$ cat src/rtl/llr_branch_buffer_pkg.sv
// Shared types and helpers for the LLR branch buffer: FSM state encoding,
// default depth and the modular index distance used by the read hit test.
package llr_branch_buffer_pkg;

    typedef enum logic [1:0] {
        IDLE = 2'd0,
        RUN  = 2'd1,
        OVF  = 2'd2
    } buf_state_t;

    localparam int DEPTH_LOG2_DEFAULT = 8;
    localparam int DEPTH              = 2 ** DEPTH_LOG2_DEFAULT;

    // (a - b) mod 2**w, computed on a 32-bit carrier so it serves any index width
    function automatic logic [31:0] mod_dist(input logic [31:0] a, input logic [31:0] b,
                                             input int w);
        logic [31:0] mask;
        mask = (32'd1 << w) - 32'd1;
        return (a - b) & mask;
    endfunction

endpackage

$ cat src/rtl/llr_branch_buffer_ram.sv
// Simple dual-port RAM: one write port, one registered read port that holds
// its output when no read is issued. Read-during-write returns the old word.
module branch_ram #(
    parameter int DATA_W = 12,
    parameter int ADDR_W = 8
) (
    input  logic              clk,
    input  logic              reset,
    input  logic              wr_en,
    input  logic [ADDR_W-1:0] wr_addr,
    input  logic [DATA_W-1:0] wr_data,
    input  logic              rd_en,
    input  logic [ADDR_W-1:0] rd_addr,
    output logic [DATA_W-1:0] rd_data
);

    logic [DATA_W-1:0] mem [2**ADDR_W];

    always_ff @(posedge clk) begin
        if (wr_en) mem[wr_addr] <= wr_data;
    end

    always_ff @(posedge clk) begin
        if (reset)      rd_data <= '0;
        else if (rd_en) rd_data <= mem[rd_addr];
    end

endmodule

$ cat src/rtl/llr_branch_buffer.sv
// Packs the serial LLR stream into CODE_N-wide branch words held in a circular
// RAM with random-access reads. Optional stats ports: LLR_BRANCH_BUF_STATS_EN.
module llr_branch_buffer
    import llr_branch_buffer_pkg::*;
#(
    parameter int LLR_WIDTH    = 6,
    parameter int CODE_N       = 2,
    parameter int DEPTH_LOG2   = 8,
    parameter int IDX_WIDTH    = 16,
    parameter int AFULL_MARGIN = 16
) (
    input  logic                          i_clk,
    input  logic                          i_reset,
    input  logic                          i_sync,
    input  logic [LLR_WIDTH-1:0]          i_llr,
    input  logic                          i_llr_valid,
    input  logic                          i_rd_en,
    input  logic [IDX_WIDTH-1:0]          i_rd_idx,
    input  logic                          i_release,
    output logic [CODE_N*LLR_WIDTH-1:0]   o_rd_data,
    output logic                          o_rd_valid,
    output logic                          o_rd_miss,
    output logic [IDX_WIDTH-1:0]          o_head_idx,
    output logic [IDX_WIDTH-1:0]          o_tail_idx,
    output logic [DEPTH_LOG2:0]           o_count,
`ifdef LLR_BRANCH_BUF_STATS_EN
    output logic [DEPTH_LOG2:0]           o_max_fill,
    output logic [15:0]                   o_ovf_cnt,
`endif
    output logic                          o_afull,
    output logic                          o_overflow
);

    localparam int PW = (CODE_N > 1) ? $clog2(CODE_N) : 1;
    localparam logic [PW-1:0]         LAST = PW'(CODE_N - 1);
    localparam logic [DEPTH_LOG2:0]   FULL = (DEPTH_LOG2+1)'(2 ** DEPTH_LOG2);

    buf_state_t                          state;
    logic [IDX_WIDTH-1:0]                head, tail;
    logic [DEPTH_LOG2:0]                 count;
    logic [PW-1:0]                       pack_cnt;
    logic [CODE_N-1:0][LLR_WIDTH-1:0]    pack_buf;
    logic [CODE_N-1:0][LLR_WIDTH-1:0]    wr_word;
    logic                                rel, take, done, wr, ovf_ev, hit;
    logic [DEPTH_LOG2:0]                 free;

    assign rel    = i_release && (count != '0);
    assign take   = i_llr_valid && (state != IDLE) && !i_sync;
    assign done   = take && (pack_cnt == LAST);
    // A full buffer may still accept a branch if the same cycle frees one
    assign wr     = done && (state == RUN) && ((count != FULL) || rel);
    assign ovf_ev = done && (state == RUN) && (count == FULL) && !rel;
    assign hit    = mod_dist(32'(i_rd_idx), 32'(tail), IDX_WIDTH) < 32'(count);
    assign free   = FULL - count;

    always_comb begin
        wr_word = pack_buf;
        wr_word[CODE_N-1] = i_llr;
    end

    branch_ram #(
        .DATA_W (CODE_N*LLR_WIDTH),
        .ADDR_W (DEPTH_LOG2)
    ) u_ram (
        .clk     (i_clk),
        .reset   (i_reset),
        .wr_en   (wr && !i_reset),
        .wr_addr (head[DEPTH_LOG2-1:0]),
        .wr_data (wr_word),
        .rd_en   (i_rd_en && hit && !i_reset),
        .rd_addr (i_rd_idx[DEPTH_LOG2-1:0]),
        .rd_data (o_rd_data)
    );

    always_ff @(posedge i_clk) begin
        if (i_reset) begin
            state      <= IDLE;
            head       <= '0;
            tail       <= '0;
            count      <= '0;
            pack_cnt   <= '0;
            pack_buf   <= '0;
            o_rd_valid <= 1'b0;
            o_rd_miss  <= 1'b0;
            o_afull    <= 1'b0;
            o_overflow <= 1'b0;
        end else begin
            o_rd_valid <= i_rd_en && hit;
            o_rd_miss  <= i_rd_en && !hit;
            o_afull    <= 32'(free) <= AFULL_MARGIN;
            if (i_sync) begin
                state    <= RUN;
                head     <= '0;
                tail     <= '0;
                count    <= '0;
                pack_cnt <= '0;
            end else begin
                if (take) begin
                    pack_buf[pack_cnt] <= i_llr;
                    pack_cnt           <= done ? '0 : pack_cnt + PW'(1);
                end
                if (wr)  head <= head + IDX_WIDTH'(1);
                if (rel) tail <= tail + IDX_WIDTH'(1);
                if (wr && !rel)      count <= count + (DEPTH_LOG2+1)'(1);
                else if (rel && !wr) count <= count - (DEPTH_LOG2+1)'(1);
                if (ovf_ev) begin
                    state      <= OVF;
                    o_overflow <= 1'b1;
                end
            end
        end
    end

    assign o_head_idx = head;
    assign o_tail_idx = tail;
    assign o_count    = count;

`ifdef LLR_BRANCH_BUF_STATS_EN
    // Dropped branches are still packed while in OVF so they can be counted
    logic drop;
    assign drop = done && ((state == OVF) || ovf_ev);

    always_ff @(posedge i_clk) begin
        if (i_reset) begin
            o_max_fill <= '0;
            o_ovf_cnt  <= '0;
        end else begin
            if (count > o_max_fill) o_max_fill <= count;
            if (drop && (o_ovf_cnt != 16'hFFFF)) o_ovf_cnt <= o_ovf_cnt + 16'd1;
        end
    end
`endif

endmodule

$ cat config.mk
export PLATFORM = asap7
export DESIGN_NAME = llr_branch_buffer
export DESIGN_NICKNAME = d
export VERILOG_FILES = /design/src/rtl/llr_branch_buffer_pkg.sv /design/src/rtl/llr_branch_buffer_ram.sv /design/src/rtl/llr_branch_buffer.sv
export SDC_FILE = /design/constraint.sdc
export NUM_CORES = 2
export LEC_CHECK = 0
export BUFFER_PORTS_ARGS = -buffer_cell BUFx3_ASAP7_75t_R
export CAP_MARGIN = 10
export CORE_MARGIN = 1.5
export CORE_UTILIZATION = 60
export CORNER = BC
export CTS_BUF_LIST = BUFx16f_ASAP7_75t_R
export DETAILED_ROUTE_END_ITERATION = 6
export PLACE_DENSITY_LB_ADDON = 0.3
export SYNTH_ARGS = -nofsm -noshare
export SYNTH_HDL_FRONTEND = slang
export SYNTH_SLANG_ARGS = --single-unit
$ cat constraint.sdc
# times in ps, capacitances in fF
create_clock -name i_clk -period 730 [get_ports i_clk]
set_input_delay 146 -clock i_clk [delete_from_list [all_inputs] [get_ports i_clk]]
set_output_delay 146 -clock i_clk [all_outputs]
set_load 3 [all_outputs]
==> flow_summary.ini <==
[setup_path]
r2r-end = u_ram.mem[44][11]
critPathLaunch = i_rd_idx[0]
path_max_fanout = 102
crit_type = input port to flip-flop
r2r_cells = 9
setup.worst_path.end_class = flip-flop
crit_path_start_kind = input port
crit_end = u_ram.rd_data[8]
r2r_start = o_count[2]
reg2reg_setup_slack_ps = 214
required_ps = 808
cp.arrival_ps = 598

[sta]
rsz0062_at_grt = no
skew_ps = 13.4
setup_tns_ps = 0
fin_ws_ps = 209
finalMaxSlewViolations = 123
max_freq_mhz = 1920
slew_headroom_pct = -20.9
final_hold_viol_count = 0
fin_crit_sh_pct = 71.3
min_period_ps = 521
worstMarginPinSlew_ps = 387
setup_viol = 0
holdWs_ps = 35.5

[power]
ir_drop_v = 0.00323
finalPower_mw = 12.6
power_density_nw_per_um2 = 5740
p_leak_nw = 1540

[clock_network]
clock_latency_ps = 100
cts_resized = 0
clock-sinks = 3138
cts_buffer_depth = 4
cts_hold_buf = 0
numCtsBuffers = 163
cts-root-buf = BUFx16f
clk_pin_slew_ps = 14
h-tree-depth = 4
postCtsSetupRepairBufs = 0
tritoncts = done

[synth]
async_flop_share_pct = 0
synth.area.top_cells = DFFHQNx1, NAND2x1, OA21x2
ys_ff_latch = 3138
yosys_warnings = 1
ys_seq_area_share_pct = 41.8
ys_top_cells_by_count = DFFHQNx1, NAND2x1, OA21x2
syn-cell-area_um2 = 2190
synth_top_cell_area_share_pct = 41.8
syn_avg_cell_area_um2 = 0.131
synth_cell_types = 49
ys.flop_type = DFFHQNx1
synth_cells = 16700
yosysMostFrequentCell = DFFHQNx1
synth_top_area_cell = DFFHQNx1
synth_nets = 16700

[cells_and_area]
final-instance-count-excl-fill = 16400
fin_util_pct = 60.5
nNetsFinal = 15600
layout-drive-gt1-share_pct = 33.0
area_growth_pct = 0.281
antenna_cells = 0
final_area_um2 = 2200

[drt]
drc = 0
via_per_inst = 9.24
postRouteAntennaNets = 0
wl_mm = 54.5
vias = 151000
drt_iter0_drc = 4071
firstDrtPassIters = 6
wire_per_inst_um = 3.33

[floorplanning]
dieArea_um2 = 4020
core_area_um2 = 3640
num_rows = 223
initial_core_util_pct = 60.3
io_pins = 85
dieWidth_um = 63.4
die_y_um = 63.4

[global_route]
grt_start_max_net_pins = 123
grt_pass1_vias = 127000
grt_pass1_wl_mm = 78.8
grt_use_total_pct = 15.5
grt-ovfl-total = 0

[worst_hold_path]
hp-class = flip-flop to flip-flop
hp-start = u_ram.mem[241][1]

[run]
drv_cap = 0

[placed_design]
dpl.cell_count = 16100
preCtsSetupSlack_ps = 193
hpwl_mm = 33.9
port_buffers = 84
placement.cell_area_um2 = 2130
place.gp.congestion = 0.605

[outcome]
status = finished with violations
violations = slew limit
[flip-flops by register name, summed over array words and instances (netlist names)]
signal / count
pack_buf: 6
o_tail_idx: 16
o_afull: 1
u_ram.rd_data: 12
u_ram.mem: 3072
o_head_idx: 16
o_rd_valid: 1
o_overflow: 1
o_count: 9
o_rd_miss: 1
pack_cnt: 1
state: 2
[power breakdown]
group / switching, mW / total [mW] / internal, mW
Sequential: 0.0837 / 6.64 / 6.56
Combinational: 0.670 / 1.21 / 0.543
Clock: 2.41 / 4.75 / 2.34
[area by class of cell]
type                    instances  area [um2]
fillers                     18100        1440
multi-input cells           11200        1130
flip-flops and latches       3138         915
clock buffers                 182        58.4
repair buffers                363        37.8
inverters                     680        30.0
well taps                     671        19.6
clock inverters               108        8.46
[worst min path at each step]
stage,end,slack [ps],cells past startpoint
after floorplan,u_ram.mem[49][0],34,1
after global placement,u_ram.mem[41][3],35,1
after detailed placement,u_ram.mem[241][4],35,1
after CTS,u_ram.mem[249][3],36,1
after global routing,u_ram.mem[9][3],36,1
final,u_ram.mem[241][1],35,1
[logic make-up (layout without fill, tap and decap cells)]
group                    count (synthesis)  after routing  share of synthesized area [%]
flip-flops                            3138           3138                           41.8
AND/OR/NAND/NOR                       5746           5746                           23.2
buffers and inverters                 2309           1333                           6.80
AO/OA/AOI/OAI                         5432           5432                           27.8
adder cells (fa/ha/maj)                  6              6                         0.0426
XOR/XNOR                                46             46                          0.338
[critical path, stage by stage]
cell      delay [ps]
BUFx12            17
BUFx3             32
BUFx6f            37
OR2x2             56
OA211x2           29
AOI211x1          15
OR4x1             18
AND3x1            29
NOR3x1            17
OR5x1             37
OAI21x1           11
[layout by cell type, fill, tap and decap left out, drive strengths merged, types with 23 or more instances in the layout]
master and instances:
OR2 657, AO33 39, OR4 227, AOI21 1157, OAI21 196, AO21 935, DFFHQN 3138, OA21 1648
AO221 75, INV 784, XNOR2 32, OA221 24, AND2 1108, AOI211 330, OA33 41, AO32 23
OA211 942, OR3 234, NAND2 2280, BUF 545, AND3 764, NOR2 416
[layer usage]
metal	wire, um	share of wire, %	GRT usage [%]	vias up
M1	-	-	-	54400
M2	19100	35	37.8	84500
M3	25900	47	31.0	11600
M4	8500	16	5.07	697
M5	981	1.8	1.81	18
M6	18	0.033	0	0
M7	0	0	0	-
No activity file was read; power rests on OpenSTA's default activity.
